### src/rtl/mem_access_unit.sv
// mem_access_unit: memory stage of the 64-bit ARM pipeline.
// Owns the EX/MEM and MEM/WB pipeline registers and runs LDUR/STUR/LDURB/STURB
// accesses over a req/ack data-memory handshake. While an access is
// outstanding it stalls the upstream pipeline. An access that goes
// unacknowledged for too long is treated as a sticky fault.
// Optional feature macro: MEM_ALIGN_CHECK_EN (fault on misaligned 64-bit access).
module mem_access_unit #(
  parameter int ACK_TIMEOUT = 16
) (
  input  logic        clk,
  input  logic        rst,
  input  logic        ex_valid,
  input  logic        ex_mem_read,
  input  logic        ex_mem_write,
  input  logic        ex_byte,
  input  logic        ex_reg_write,
  input  logic        ex_mem_to_reg,
  input  logic [4:0]  ex_Rd,
  input  logic [63:0] ALU_result,
  input  logic [63:0] ALU_B,
  output logic [4:0]  mem_Rd,
  output logic [63:0] mem_ALU_result,
  output logic        ex_mem_reg_write,
  output logic [4:0]  wb_Rd,
  output logic [63:0] wb_write_data,
  output logic        mem_wb_reg_write,
  output logic        dm_req,
  output logic        dm_we,
  output logic        dm_size,
  output logic [63:0] dm_addr,
  output logic [63:0] dm_wdata,
  input  logic        dm_ack,
  input  logic [63:0] dm_rdata,
  output logic        mem_stall,
  output logic        mem_fault
);

  localparam int DATA_W = 64;
  localparam logic [7:0] CNT_LAST = 8'(ACK_TIMEOUT - 1);

  typedef enum logic [1:0] {
    S_IDLE  = 2'd0,
    S_WAIT  = 2'd1,
    S_FAULT = 2'd2
  } state_t;

  // Byte accesses move only the low byte; upper bits are zero.
  function automatic logic [DATA_W-1:0] zext_byte(input logic [DATA_W-1:0] v);
    return {{(DATA_W-8){1'b0}}, v[7:0]};
  endfunction

  state_t             state_q, state_d;
  logic [7:0]         cnt_q, cnt_d;

  // EX/MEM register
  logic               em_write_q, em_write_d;
  logic               em_byte_q, em_byte_d;
  logic               em_reg_write_q, em_reg_write_d;
  logic               em_mem_to_reg_q, em_mem_to_reg_d;
  logic [4:0]         em_rd_q, em_rd_d;
  logic [DATA_W-1:0]  em_alu_q, em_alu_d;
  logic [DATA_W-1:0]  em_b_q, em_b_d;

  // MEM/WB register
  logic               wb_reg_write_q, wb_reg_write_d;
  logic [4:0]         wb_rd_q, wb_rd_d;
  logic [DATA_W-1:0]  wb_data_q, wb_data_d;

  logic in_wait, in_fault, stall, new_op, misalign;

  assign in_wait  = (state_q == S_WAIT);
  assign in_fault = (state_q == S_FAULT);
  assign stall    = (in_wait & ~dm_ack) | in_fault;
  // A memory op entering EX/MEM this edge (only meaningful when not stalled).
  assign new_op   = ex_valid & (ex_mem_read | ex_mem_write);

`ifdef MEM_ALIGN_CHECK_EN
  assign misalign = new_op & ~ex_byte & (|ALU_result[2:0]);
`else
  assign misalign = 1'b0;
`endif

  // EX/MEM next value: capture EX when the pipe advances, hold during a stall.
  always_comb begin
    em_write_d      = em_write_q;
    em_byte_d       = em_byte_q;
    em_reg_write_d  = em_reg_write_q;
    em_mem_to_reg_d = em_mem_to_reg_q;
    em_rd_d         = em_rd_q;
    em_alu_d        = em_alu_q;
    em_b_d          = em_b_q;
    if (!stall) begin
      em_write_d      = ex_valid & ex_mem_write;
      em_byte_d       = ex_byte;
      em_reg_write_d  = ex_valid & ex_reg_write;
      em_mem_to_reg_d = ex_valid & ex_mem_to_reg;
      em_rd_d         = ex_Rd;
      em_alu_d        = ALU_result;
      em_b_d          = ALU_B;
    end
  end

  // Access FSM next state and ack-timeout counter.
  always_comb begin
    state_d = state_q;
    cnt_d   = cnt_q;
    unique case (state_q)
      S_IDLE: begin
        cnt_d = '0;
        if (new_op) state_d = misalign ? S_FAULT : S_WAIT;
      end
      S_WAIT: begin
        if (dm_ack) begin
          cnt_d = '0;
          if (new_op) state_d = misalign ? S_FAULT : S_WAIT;
          else        state_d = S_IDLE;
        end else if (cnt_q == CNT_LAST) begin
          state_d = S_FAULT;
        end else begin
          cnt_d = cnt_q + 8'd1;
        end
      end
      S_FAULT: begin
        state_d = S_FAULT;
      end
      default: begin
        state_d = S_IDLE;
        cnt_d   = '0;
      end
    endcase
  end

  // MEM/WB next value: advance with the pipe, otherwise insert a bubble.
  always_comb begin
    wb_reg_write_d = 1'b0;
    wb_rd_d        = '0;
    wb_data_d      = '0;
    if (!stall) begin
      wb_reg_write_d = em_reg_write_q & ~em_write_q;
      wb_rd_d        = em_rd_q;
      if (em_mem_to_reg_q) wb_data_d = em_byte_q ? zext_byte(dm_rdata) : dm_rdata;
      else                 wb_data_d = em_alu_q;
    end
  end

  // State, counter and both pipeline registers; reset clears everything.
  always_ff @(posedge clk) begin
    if (rst) begin
      state_q         <= S_IDLE;
      cnt_q           <= '0;
      em_write_q      <= 1'b0;
      em_byte_q       <= 1'b0;
      em_reg_write_q  <= 1'b0;
      em_mem_to_reg_q <= 1'b0;
      em_rd_q         <= '0;
      em_alu_q        <= '0;
      em_b_q          <= '0;
      wb_reg_write_q  <= 1'b0;
      wb_rd_q         <= '0;
      wb_data_q       <= '0;
    end else begin
      state_q         <= state_d;
      cnt_q           <= cnt_d;
      em_write_q      <= em_write_d;
      em_byte_q       <= em_byte_d;
      em_reg_write_q  <= em_reg_write_d;
      em_mem_to_reg_q <= em_mem_to_reg_d;
      em_rd_q         <= em_rd_d;
      em_alu_q        <= em_alu_d;
      em_b_q          <= em_b_d;
      wb_reg_write_q  <= wb_reg_write_d;
      wb_rd_q         <= wb_rd_d;
      wb_data_q       <= wb_data_d;
    end
  end

  // Memory request fields are driven only while an access is outstanding.
  assign dm_req   = in_wait;
  assign dm_we    = in_wait & em_write_q;
  assign dm_size  = in_wait & ~em_byte_q;
  assign dm_addr  = in_wait ? em_alu_q : '0;
  assign dm_wdata = in_wait ? (em_byte_q ? zext_byte(em_b_q) : em_b_q) : '0;

  assign mem_stall        = stall;
  assign mem_fault        = in_fault;
  assign mem_Rd           = em_rd_q;
  assign mem_ALU_result   = em_alu_q;
  assign ex_mem_reg_write = em_reg_write_q;
  assign wb_Rd            = wb_rd_q;
  assign wb_write_data    = wb_data_q;
  assign mem_wb_reg_write = wb_reg_write_q;

endmodule

### config.mk
export PLATFORM = ihp-sg13g2
export DESIGN_NAME = mem_access_unit
export DESIGN_NICKNAME = d
export VERILOG_FILES = /design/src/rtl/mem_access_unit.sv
export SDC_FILE = /design/constraint.sdc
export NUM_CORES = 1
export LEC_CHECK = 0
export ABC_CLOCK_PERIOD_IN_PS = 1000
export CORE_UTILIZATION = 30
export CTS_BUF_LIST = sg13g2_buf_8
export DETAILED_ROUTE_END_ITERATION = 6
export DONT_BUFFER_PORTS = 1
export GPL_TIMING_DRIVEN = 0
export REMOVE_ABC_BUFFERS = 1
export SLEW_MARGIN = 20
export SYNTH_ARGS = -nofsm -noshare
export SYNTH_HDL_FRONTEND = slang
export SYNTH_SLANG_ARGS = --single-unit
### constraint.sdc
create_clock -name clk -period 1 [get_ports clk]
set_input_delay 0.15 -clock clk [delete_from_list [all_inputs] [get_ports clk]]
set_output_delay 0.15 -clock clk [all_outputs]
set_load 0.03 [all_outputs]
== After elaboration in Yosys (flattened, before gate mapping) ==
Cells that the tools add are included.
Storage, ports and cells
  register bits after elaboration: 217
  input port bits: 206
  output and inout bits: 273
  logic and storage cells: 50
Operators by class
  add/sub/neg operators: 1
  equality and inequality tests: 6
  mux-type cells: 13
  bitwise operators: 14
  reductions and logical operators: 4
Operator list (number)
  64-bit 2-to-1 mux: 5
  8-bit 2-to-1 mux: 2
  8-bit case mux with 2 select lines: 1
  8-bit by 1-bit adder with 8-bit output (second input constant): 1
  1-bit bitwise AND: 8
  8-bit by 4-bit equality test with 1-bit output (second input constant): 1
  2-bit 2-to-1 mux: 3
  2-bit case mux with 3 select lines: 1
  1-bit NOT: 4
  2-bit AND reduction: 2
  3-bit by 2-bit inequality test with 1-bit output (second input constant): 1
  3-bit inequality test (second input constant): 1
  2-bit by 1-bit equality test with 1-bit output (second input constant): 1
  2-bit equality test (second input constant): 1
  2-bit logical NOT: 1
  2-bit inequality test (second input constant): 1
  1-bit bitwise OR: 2
  2-bit OR reduction: 1
  1-bit 2-to-1 mux: 1

== Depth between registers and ports, before layout ==
Gate-level depths: netlist of the first run.
  depth in word-level cells: 5
  gate-level depth with buffers: 10
  mapped depth without buffers: 6

== Worst setup path before layout of the first run ==
OpenSTA, ideal clock, no wires.
  path type: register -> register
  start point: reg state_q[0]
  end point: reg em_alu_q[29], in the netlist mem_ALU_result[29]
  library setup time: 0.126 ns
  arrival: 0.856 ns
  required time: 0.874 ns
  slack: 0.017 ns
  cell stages (with the launch flop): 10
  buffers on the path: 3
  clock period less this slack: 0.983 ns
  path through: dfrbpq_1 > nand2b_1 > buf_8 > inv_8 > a21oi_2 > buf_8 > inv_8 > buf_2 > nand2_1 > a21oi_1
On the way
  elaborated cells between the ends (all ways): 4
  classes of those cells: 2 x eq/ne; 2 x bitwise
RTL lines
  start: declaration: RTL line 52  | state_t state_q, state_d;
  start signal: assignment: RTL line 162  | state_q <= state_d;
  2-bit equality test: RTL line 72  | assign in_fault = (state_q == S_FAULT);
  via mem_fault: RTL line 35  | output logic mem_fault
  1-bit bitwise OR: RTL line 73  | assign stall = (in_wait & ~dm_ack) | in_fault;
  via mem_stall: RTL line 34  | output logic mem_stall,
  end signal: assignment: RTL line 169  | em_alu_q <= em_alu_d;
  end: declaration: RTL line 61  | logic [DATA_W-1:0] em_alu_q, em_alu_d;
The timed path passes the listed nets, and every way through them passes these cells.
A chain may end at the register's enable or synchronous reset.

== Worst setup path after layout of the first run ==
  start point: reg state_q[1]
  end point: reg em_b_q[58]
On the way
  cells in the longest elaborated chain, start to end: 3
  elaborated cells between the ends (all ways): 4
  classes of those cells: 2 x eq/ne; 2 x bitwise
RTL lines
  2-bit by 1-bit equality test with 1-bit output: RTL line 71  | assign in_wait = (state_q == S_WAIT);
  1-bit bitwise AND: RTL line 73
  1-bit bitwise OR *: RTL line 73
  end signal: assignment: RTL line 170  | em_b_q <= em_b_d;
  end: declaration: RTL line 62  | logic [DATA_W-1:0] em_b_q, em_b_d;
Every way passes the cells marked *; elsewhere a longest branch is shown, timed or not.

==> impl_metrics.csv, run 1 <==
group,metric,value,unit
run_status,status,"finished with violations",
run_status,violations,"negative hold slack, max-fanout violations, negative setup slack",
setup_path,worst_setup_path_end_kind,"flop",
place,postPlaceCellArea,0.0194,sq mm
global_routing,globalRouteOverflowTotal,0,
synth,syn_area,0.0182,sq mm
power_and_ir_drop,power_frac_clock,23.9,%
global_routing,grt_max_degree,147,
cts,clock_latency,0.28,ns
layout,fin_nets,1737,
layout,final_cell_mix,"nand2_1 (229), tiehi (217), dfrbpq_1 (216)",
synth,postSynthCellCount,1041,
layout,area_delta_synth_final,46.3,%
sta,setup_viol,347,
place,io_buffers,0,
setup_path,critPathBufInv,12,
global_routing,grt_pass1_vias,8943,
power_and_ir_drop,pwr-share-seq,64.9,%
floorplan,num_rows,64,
sta,drv_slew,0,
sta,slew-limit-headroom,87.9,%
setup_path,startpoint,"state_q[1]$_SDFFE_PP0P_",
sta,tightest_slew,0.304,ns
detailed_routing,first_pass_iters,5,
power_and_ir_drop,p_int,15.9,mW
synth,yosys.area_share.xor_xnor,0.240,%
sta,drv_fanout,1,
power_and_ir_drop,switching_share,19.6,%
cts,htreeDepth,2,
detailed_routing,drc,0,
detailed_routing,dr.first_iter.drc_count,622,
detailed_routing,wire_per_inst,38.7,microns
layout,final_common_cell,"nand2_1",
setup_path,path_common_cell,"buf_16",
sta,whs,-0.0606,ns
synth,synth.distinct_cells,33,
layout,diodes,0,
sta,fmax,0.659,GHz
cts,cts_made_buffers,33,
setup_path,path_delay_family,"buffers and inverters",
layout,final_area,0.0266,sq mm
floorplan,tap_cells,0,
power_and_ir_drop,ir_drop,9.03,mV
sta,clock_skew,0.00849,ns
power_and_ir_drop,power_switching,3.88,mW
global_routing,grt_usage,8.77,%
power_and_ir_drop,p_per_area,746,mW/mm^2
detailed_routing,vias_per_cell,5.96,
sta,final.min_clock_period,1.52,ns
floorplan,die_y,281,microns
layout,drive_gt1_share,29.5,%
cts,cts_tree,"done",
setup_path,cpPeakStageDelay,0.19,ns
sta,min_period_over_period,152,%
cts,root_buffer,"buf_8",
sta,setup_ws,-0.517,ns
power_and_ir_drop,leakagePower,2320,nW
setup_path,crit_slowest_cell,"dfrbpq_1",
setup_path,worstSetupPathType,"reg -> reg",
global_routing,antenna_found_initial,0,
place,place_congestion,0.638,
synth,yosys_register_bits,217,
power_and_ir_drop,combPwrFrac,11.2,%
setup_path,critPathLaunchType,"flop",
global_routing,grt_pass1_wl,78500,microns
floorplan,io_pins,479,
sta,rsz0062_at_grt,"yes",
cts,cts_max_path_buffers,3,
synth,synth-compound-area-share,11.2,%
synth,muxShareOfSynthArea,0,%
layout,fillers,3296,
setup_path,regToRegStartpoint,"state_q[1]$_SDFFE_PP0P_",
job,cap_violations,0,
hold_path,hold_start,"rst",
sta,hold_violations,45,
synth,seq_area_frac_synth,58.6,%
cts,clk_pin_slew_worst_paths,0.04,ns
detailed_routing,wirelength,59300,microns
synth,ys.warnings.count,1,
floorplan,design.core.area,0.0593,sq mm
synth,yosys.area_share.simple,23.5,%
synth,synth_comb_area_leader,"simple AND/OR/NAND/NOR gates",
detailed_routing,ant_nets,0,
synth,synth.avg_cell_area,17.4,sq um
cts,clock-sinks,217,
floorplan,start_util,30.6,%
place,dp_hpwl,40600,microns
setup_path,required,1.13,ns
hold_path,hold_class,"in -> reg",
setup_path,crit_chain,"nand2b_2 -> inv_4 -> buf_16 -> buf_16 -> a21oi_2 -> buf_8 -> buf_16 -> buf_16 -> inv_16 -> buf_16 -> buf_2 -> buf_16 -> buf_16 -> buf_16 -> nand2_1 -> a21oi_1",
setup_path,worstPathArrival,1.65,ns
setup_path,crit_fanout,8,
detailed_routing,via_count,9131,
floorplan,die_width,281,microns
place,place_ws,-1.88,ns
floorplan,die-area,0.0790,sq mm
[area by class of cell]
cell class,instances,area [sq um],area share [%]
inverters,7,87.1,0.328
clock inverters,2,23.6,0.0888
clock buffers,33,778,2.93
multi-input cells,732,7110,26.8
flip-flops and latches,217,10600,40.0
tie cells,217,1570,5.93
repair buffers,323,6350,23.9
[per-stage QoR]
step           total power [mW]  cells  util [%]  TNS (ns)  hold slack (ns)
2_1_floorplan              13.5   1173         -   -511.76            0.203
3_3_place_gp               13.9   1173      31.4  -1000.03            0.249
3_5_place_dp               14.0   1279      32.6   -337.44            0.250
4_1_cts                    19.4   1492      41.2   -132.75          -0.0428
5_1_grt                    20.4   1531      44.8   -154.85          -0.0557
6_report                   19.8   1531      44.8   -124.70          -0.0606
[worst paths after layout]
check,to,slack [ns],cells after the start
hold / removal,em_b_q[46]$_SDFFE_PP0N_,-0.06,1
setup / recovery,em_b_q[58]$_SDFFE_PP0N_,-0.52,16
hold reg to reg,mem_wb_reg_write$_SDFF_PP0_,0.29,1
setup reg to reg,em_b_q[58]$_SDFFE_PP0N_,-0.52,16
[cells in the mapped netlist, drive strengths merged]
cell    instances  share of area [%]
a221oi          1              0.080
o21ai           3               0.15
nor3            5               0.25
dfrbpq        217                 59
a22oi          56                3.3
xor2            1              0.080
a21o            1              0.070
inv             7               0.36
nand3           6               0.30
a21oi         150                7.5
and3            2               0.14
nor4            2               0.18
nand2         276                 11
nand3b          1              0.070
and2          147                7.3
xnor2           2               0.16
nor2b           1              0.050
buf            84                6.2
nand4           3               0.18
nand2b          3               0.21
nor2           71                3.6
and4            1              0.080
tiehi           1              0.040
[power by group through the flow]
stage	sequential [mW]	clock [mW]	combinational [mW]
floorplan	12.8	0	0.749
global placement	12.9	0	0.968
detailed placement	12.9	0	1.03
CTS	12.8	4.78	1.76
global route	12.9	5.10	2.37
finish	12.9	4.74	2.22
[worst reg2reg max path: stages (launching register included)]
cell      delay (ns)
dfrbpq_1        0.19
nand2b_2        0.15
inv_4           0.05
buf_16          0.07
buf_16          0.06
a21oi_2         0.05
buf_8           0.09
buf_16          0.08
buf_16          0.07
inv_16          0.03
buf_16          0.07
buf_2           0.09
buf_16          0.08
buf_16          0.07
buf_16          0.07
nand2_1         0.06
a21oi_1         0.10
[flip-flops by register name, summed over array words and instances, names as in the netlist, 2 cells and up]
| register | flops |
|---|---|
| wb_Rd | 5 |
| state_q | 2 |
| mem_ALU_result | 64 |
| em_b_q | 64 |
| mem_Rd | 5 |
| wb_write_data | 64 |
| cnt_q | 8 |
[metal layers]
metal,GRT usage [%],routed length [microns],vias up
Metal1,-,-,4360
Metal2,20.8,30200,4408
Metal3,14.7,26600,359
Metal4,0.141,2490,4
Metal5,0,40,-
[repair_timing]
| item | 4_1_cts | 5_1_grt |
|---|---|---|
| hold buffers | 151 | 24 |
| pin swaps | 30 | 83 |
| setup endpoints to repair | 348 | 349 |
| setup buffers | 28 | 20 |
| resized for setup | 306 | 263 |
| endpoints found under the hold margin | 170 | 26 |
[logic make-up (layout without fill, tap and decap cells)]
logic type	after synthesis	after routing
AO/OA/AOI/OAI	211	211
AND/OR/NAND/NOR	518	518
XOR/XNOR	3	3
flip-flops	217	217
buffers and inverters	91	365
other	1	217
(Power assumes the default switching activity.)
==> inputs of run 2 (changes only) <==
--- a/config.mk
+++ b/config.mk
@@ -11,6 +11,7 @@
 export DETAILED_ROUTE_END_ITERATION = 6
 export DONT_BUFFER_PORTS = 1
 export GPL_TIMING_DRIVEN = 0
+export HOLD_SLACK_MARGIN = 0.06
 export REMOVE_ABC_BUFFERS = 1
 export SLEW_MARGIN = 20
 export SYNTH_ARGS = -nofsm -noshare
==> impl_metrics.csv, run 2 (synthesized netlist as in run 1, its figures left out) <==
group,metric,value,unit
detailed_routing,metal3_length,26800,microns
layout,fillers,3265,
global_routing,grt_pass1_wl,81100,microns
setup_path,required,1.14,ns
sta,clock_skew,0.00911,ns
floorplan,die_width,281,microns
detailed_routing,wirelength,59300,microns
detailed_routing,via_count,9221,
power_and_ir_drop,p_per_area,743,mW/mm^2
floorplan,tap_cells,0,
setup_path,critPathLaunchType,"flop",
sta,whs,-0.0628,ns
sta,tightest_slew,0.280,ns
cts,cts_max_path_buffers,3,
floorplan,num_rows,64,
layout,final_area,0.0267,sq mm
detailed_routing,first_pass_iters,4,
sta,min_period_over_period,149,%
setup_path,worstPathArrival,1.63,ns
power_and_ir_drop,p_total,19.8,mW
layout,area_delta_synth_final,46.9,%
place,place_ws,-1.88,ns
sta,fmax,0.673,GHz
floorplan,design.core.area,0.0593,sq mm
place,postPlaceCellArea,0.0194,sq mm
global_routing,grt_max_degree,147,
run_status,status,"finished with violations",
sta,final.min_clock_period,1.49,ns
detailed_routing,dr.first_iter.drc_count,736,
cts,clk_pin_slew_worst_paths,0.04,ns
cts,clock-sinks,217,
layout,drive_gt1_share,27.5,%
detailed_routing,wire_per_inst,38.2,microns
sta,setup_ws,-0.487,ns
sta,timing.setup.tns,-128.13,ns
setup_path,worstSetupPathType,"reg -> reg",
floorplan,die-area,0.0790,sq mm
hold_path,hold_class,"in -> reg",
power_and_ir_drop,leakagePower,2320,nW
setup_path,crit_fanout,8,
detailed_routing,dr.max_layer_used,"Metal5",
global_routing,grt_usage,9.08,%
job,cap_violations,0,
place,dp_hpwl,40600,microns
place,place_congestion,0.638,
detailed_routing,vias_per_cell,5.93,
sta,hold_violations,51,
layout,final_cell_mix,"nand2_1 (231), tiehi (217), dfrbpq_1 (215)",
cts,cts_made_buffers,33,
run_status,violations,"negative hold slack, negative setup slack",
detailed_routing,wirelength_metal2,29900,microns
detailed_routing,drc,0,
floorplan,die_y,281,microns
layout,final_common_cell,"nand2_1",
setup_path,worst_setup_path_end_kind,"flop",
global_routing,globalRouteOverflowTotal,0,
global_routing,antenna_found_initial,0,
power_and_ir_drop,ir_drop,10.7,mV
sta,drv_fanout,0,
cts,root_buffer,"buf_8",
setup_path,rrSetupSlack,-0.49,ns
detailed_routing,wl_metal4,2590,microns
floorplan,start_util,30.6,%
cts,htreeDepth,2,
detailed_routing,ant_nets,0,
cts,clock_latency,0.28,ns
cts,cts_tree,"done",
place,io_buffers,0,
global_routing,grt_pass1_vias,9185,
sta,setup_viol,347,
layout,fin_nets,1760,
sta,slew-limit-headroom,88.8,%
sta,rsz0062_at_grt,"yes",
layout,diodes,0,
sta,drv_slew,0,
floorplan,io_pins,479,
[run 2: repair_timing]
item                                    CTS  global route
pin swaps                                30            55
hold endpoints to repair                205            51
cloned                                    0             0
resized for setup                       306           222
hold buffers                            182            16
endpoints found under the setup margin  348           349
setup buffers                            28            21
[run 2: area by class of cell]
type / instances / area, sq um / area share (%)
sequential: 217 / 10600 / 39.9
multi-input combinational: 732 / 7020 / 26.3
timing repair buffer: 346 / 6560 / 24.6
tie: 217 / 1570 / 5.90
clock buffer: 33 / 778 / 2.92
inverter: 7 / 87.1 / 0.326
clock inverter: 2 / 23.6 / 0.0884
[run 2: worst paths after layout]
kind | depth (start not counted) | endpoint | startpoint
worst max-delay path | 16 | em_b_q[41]$_SDFFE_PP0N_ | state_q[1]$_SDFFE_PP0P_
worst min-delay path | 1 | em_b_q[9]$_SDFFE_PP0N_ | rst
worst min register to register | 1 | mem_wb_reg_write$_SDFF_PP0_ | em_write_q$_SDFFE_PP0N_
worst max register to register | 16 | em_b_q[41]$_SDFFE_PP0N_ | state_q[1]$_SDFFE_PP0P_
[run 2: report_power, final]
group | internal (mW) | switching (mW)
clock | 2.46 | 2.29
combinational | 1.20 | 1.02
sequential | 12.3 | 0.581
total | 15.9 | 3.89
[run 2: critical path, stage by stage (launching register included)]
cell and delay, ns:
dfrbpq_1 0.19, buf_1 0.11, nand2b_1 0.09, buf_4 0.11, inv_8 0.04, a21oi_2 0.04, buf_8 0.09, buf_16 0.08
buf_16 0.07, inv_16 0.03, buf_16 0.06, buf_4 0.09, buf_16 0.08, buf_16 0.07, buf_16 0.07, nand2_2 0.06
a21oi_2 0.08
[run 2: stage by stage]
| step | instances | utilization (%) |
|---|---|---|
| after detailed placement | 1279 | 32.6 |
| after CTS | 1523 | 42.0 |
| final | 1554 | 45.0 |
| after floorplan | 1173 | - |
| after global placement | 1173 | 31.4 |
| after global routing | 1554 | 45.0 |
[run 2: per-layer routing]
layer   vias up  global-route usage (%)
Metal1     4404                       -
Metal5        -                       0
Metal3      372                    15.0
Metal4        6                   0.340
Metal2     4439                    21.6
==> inputs of run 3 (changes only) <==
--- a/config.mk
+++ b/config.mk
@@ -6,10 +6,10 @@
 export NUM_CORES = 1
 export LEC_CHECK = 0
 export ABC_CLOCK_PERIOD_IN_PS = 1000
+export BUFFER_PORTS_ARGS = -buffer_cell sg13g2_buf_2
 export CORE_UTILIZATION = 30
 export CTS_BUF_LIST = sg13g2_buf_8
 export DETAILED_ROUTE_END_ITERATION = 6
-export DONT_BUFFER_PORTS = 1
 export GPL_TIMING_DRIVEN = 0
 export HOLD_SLACK_MARGIN = 0.06
 export REMOVE_ABC_BUFFERS = 1
==> impl_metrics.csv, run 3 (synthesized netlist as in run 1, its figures left out) <==
group,metric,value,unit
run_status,status,"finished with violations",
run_status,violations,"negative setup slack",
sta,tightest_slew,0.301,ns
power_and_ir_drop,power_switching,4.19,mW
setup_path,worstSetupPathType,"reg -> reg",
power_and_ir_drop,ir_drop,10.9,mV
detailed_routing,wl_metal4,2700,microns
cts,cts_made_buffers,33,
global_routing,grt_pass1_vias,10900,
global_routing,antenna_found_initial,0,
cts,cts_max_path_buffers,3,
detailed_routing,dr.first_iter.drc_count,755,
layout,fin_nets,2227,
layout,instances_no_fill,2021,
sta,min_period_over_period,143,%
sta,timing.setup.tns,-112.13,ns
layout,drive_gt1_share,44.9,%
detailed_routing,wirelength,67200,microns
floorplan,num_rows,64,
power_and_ir_drop,p_per_area,631,mW/mm^2
detailed_routing,ant_nets,0,
cts,htreeDepth,2,
setup_path,crit_end,"wb_Rd[3]$_SDFF_PP0_",
cts,clk_pin_slew_worst_paths,0.04,ns
place,io_buffers,478,
setup_path,critPathLaunchType,"flop",
setup_path,r2r-end,"wb_Rd[3]$_SDFF_PP0_",
floorplan,start_util,30.6,%
setup_path,worst_setup_path_end_kind,"flop",
power_and_ir_drop,power_frac_clock,22.8,%
setup_path,regToRegStartpoint,"state_q[0]$_SDFFE_PP0P_",
detailed_routing,vias_per_cell,5.36,
detailed_routing,metal3_length,30200,microns
sta,hold_violations,0,
floorplan,io_pins,479,
power_and_ir_drop,combPwrFrac,16.8,%
global_routing,grt_usage,10.1,%
sta,drv_fanout,0,
sta,slew-limit-headroom,88.0,%
layout,fillers,2974,
place,dp_hpwl,46900,microns
power_and_ir_drop,switching_share,20.2,%
detailed_routing,via_count,10800,
power_and_ir_drop,leakagePower,2050,nW
sta,clock_skew,0.00934,ns
floorplan,tap_cells,0,
setup_path,r2r_cells,13,
sta,setup_ws,-0.430,ns
detailed_routing,wirelength_metal2,34200,microns
hold_path,hold_class,"in -> reg",
place,place_congestion,0.613,
floorplan,die_width,281,microns
cts,clock-sinks,217,
job,cap_violations,0,
detailed_routing,drc,0,
layout,diodes,0,
floorplan,design.core.area,0.0593,sq mm
setup_path,rrSetupSlack,-0.43,ns
layout,regArea,0.0106,sq mm
sta,rsz0062_at_grt,"yes",
layout,final_common_cell,"buf_2",
place,dpl.cell_count,1786,
cts,root_buffer,"buf_8",
global_routing,grt_max_degree,9,
layout,area_delta_synth_final,81.0,%
global_routing,globalRouteOverflowTotal,0,
power_and_ir_drop,pwr-share-seq,60.3,%
sta,fmax,0.699,GHz
setup_path,startpoint,"state_q[0]$_SDFFE_PP0P_",
sta,final.min_clock_period,1.43,ns
sta,whs,0.0759,ns
power_and_ir_drop,p_int,16.5,mW
cts,cts_tree,"done",
layout,final_cell_mix,"buf_2 (394), tiehi (217), dfrbpq_1 (215)",
sta,drv_slew,0,
floorplan,die_y,281,microns
global_routing,grt_pass1_wl,91100,microns
setup_path,required,1.15,ns
detailed_routing,wire_per_inst,33.2,microns
floorplan,die-area,0.0790,sq mm
setup_path,crit_fanout,8,
detailed_routing,first_pass_iters,6,
cts,clock_latency,0.27,ns
setup_path,worstPathArrival,1.58,ns
layout,multi_input_area,0.00720,sq mm
sta,setup_viol,347,
run 3: final cells by class:
class / count / share of cell area (%)
repair buffers: 813 / 38.2
clock inverters: 2 / 0.0718
inverters: 7 / 0.265
multi-input cells: 732 / 21.9
tie cells: 217 / 4.79
flip-flops and latches: 217 / 32.4
clock buffers: 33 / 2.37
run 3: through the flow:
stage,util (%),area (sq um),setup WS [ns],power (mW)
2_1_floorplan,-,18600,-2.92,13.5
3_3_place_gp,38.7,22900,-5.42,14.6
3_5_place_dp,40.3,23900,-1.89,14.6
4_1_cts,51.1,30400,-0.478,20.3
5_1_grt,55.4,32900,-0.531,21.3
6_report,55.4,32900,-0.430,20.7
run 3: worst min path at each step:
| stage | from | endpoint | slack (ns) | cells past startpoint |
|---|---|---|---|---|
| after floorplan | rst | cnt_q[0]$_SDFFE_PP0P_ | 0.20 | 1 |
| after global placement | state_q[1]$_SDFFE_PP0P_ | state_q[0]$_SDFFE_PP0P_ | 0.25 | 1 |
| after detailed placement | state_q[1]$_SDFFE_PP0P_ | state_q[0]$_SDFFE_PP0P_ | 0.26 | 1 |
| after CTS | dm_rdata[36] | wb_write_data[36]$_SDFF_PP0_ | 0.06 | 3 |
| after global routing | dm_rdata[17] | wb_write_data[17]$_SDFF_PP0_ | 0.06 | 3 |
| final | ALU_result[4] | mem_ALU_result[4]$_SDFFE_PP0N_ | 0.08 | 3 |
run 3: what timing repair did:
action                     4_1_cts  5_1_grt
hold buffers                   141        7
pin swaps                       79       48
setup endpoints to repair      348      349
setup buffers                   31       29
hold endpoints to repair       141        7
gates resized for setup        451      330
run 3: critical path, stage by stage, from the launching register on:
cell      delay, ns
dfrbpq_1       0.22
nand2b_1       0.17
inv_8          0.05
a21oi_2        0.07
buf_8          0.09
buf_16         0.07
buf_16         0.07
inv_16         0.03
buf_16         0.07
buf_16         0.07
buf_16         0.08
buf_16         0.08
nor2_2         0.11
and2_1         0.14
run 3: power by group through the flow:
stage	clock network, mW	registers, mW	logic, mW
4_1_cts	4.80	12.5	2.98
5_1_grt	5.12	12.5	3.68
3_3_place_gp	0	12.6	1.99
3_5_place_dp	0	12.6	2.04
2_1_floorplan	0	12.8	0.749
6_report	4.74	12.5	3.49
run 3: layer usage:
metal | part of all wire [%] | global-route usage, % | up-vias
Metal2 | 51 | 24.2 | 5129
Metal1 | - | - | 5342
Metal5 | 0.11 | 0 | -
Metal3 | 45 | 16.7 | 360
Metal4 | 4.0 | 0.303 | 8
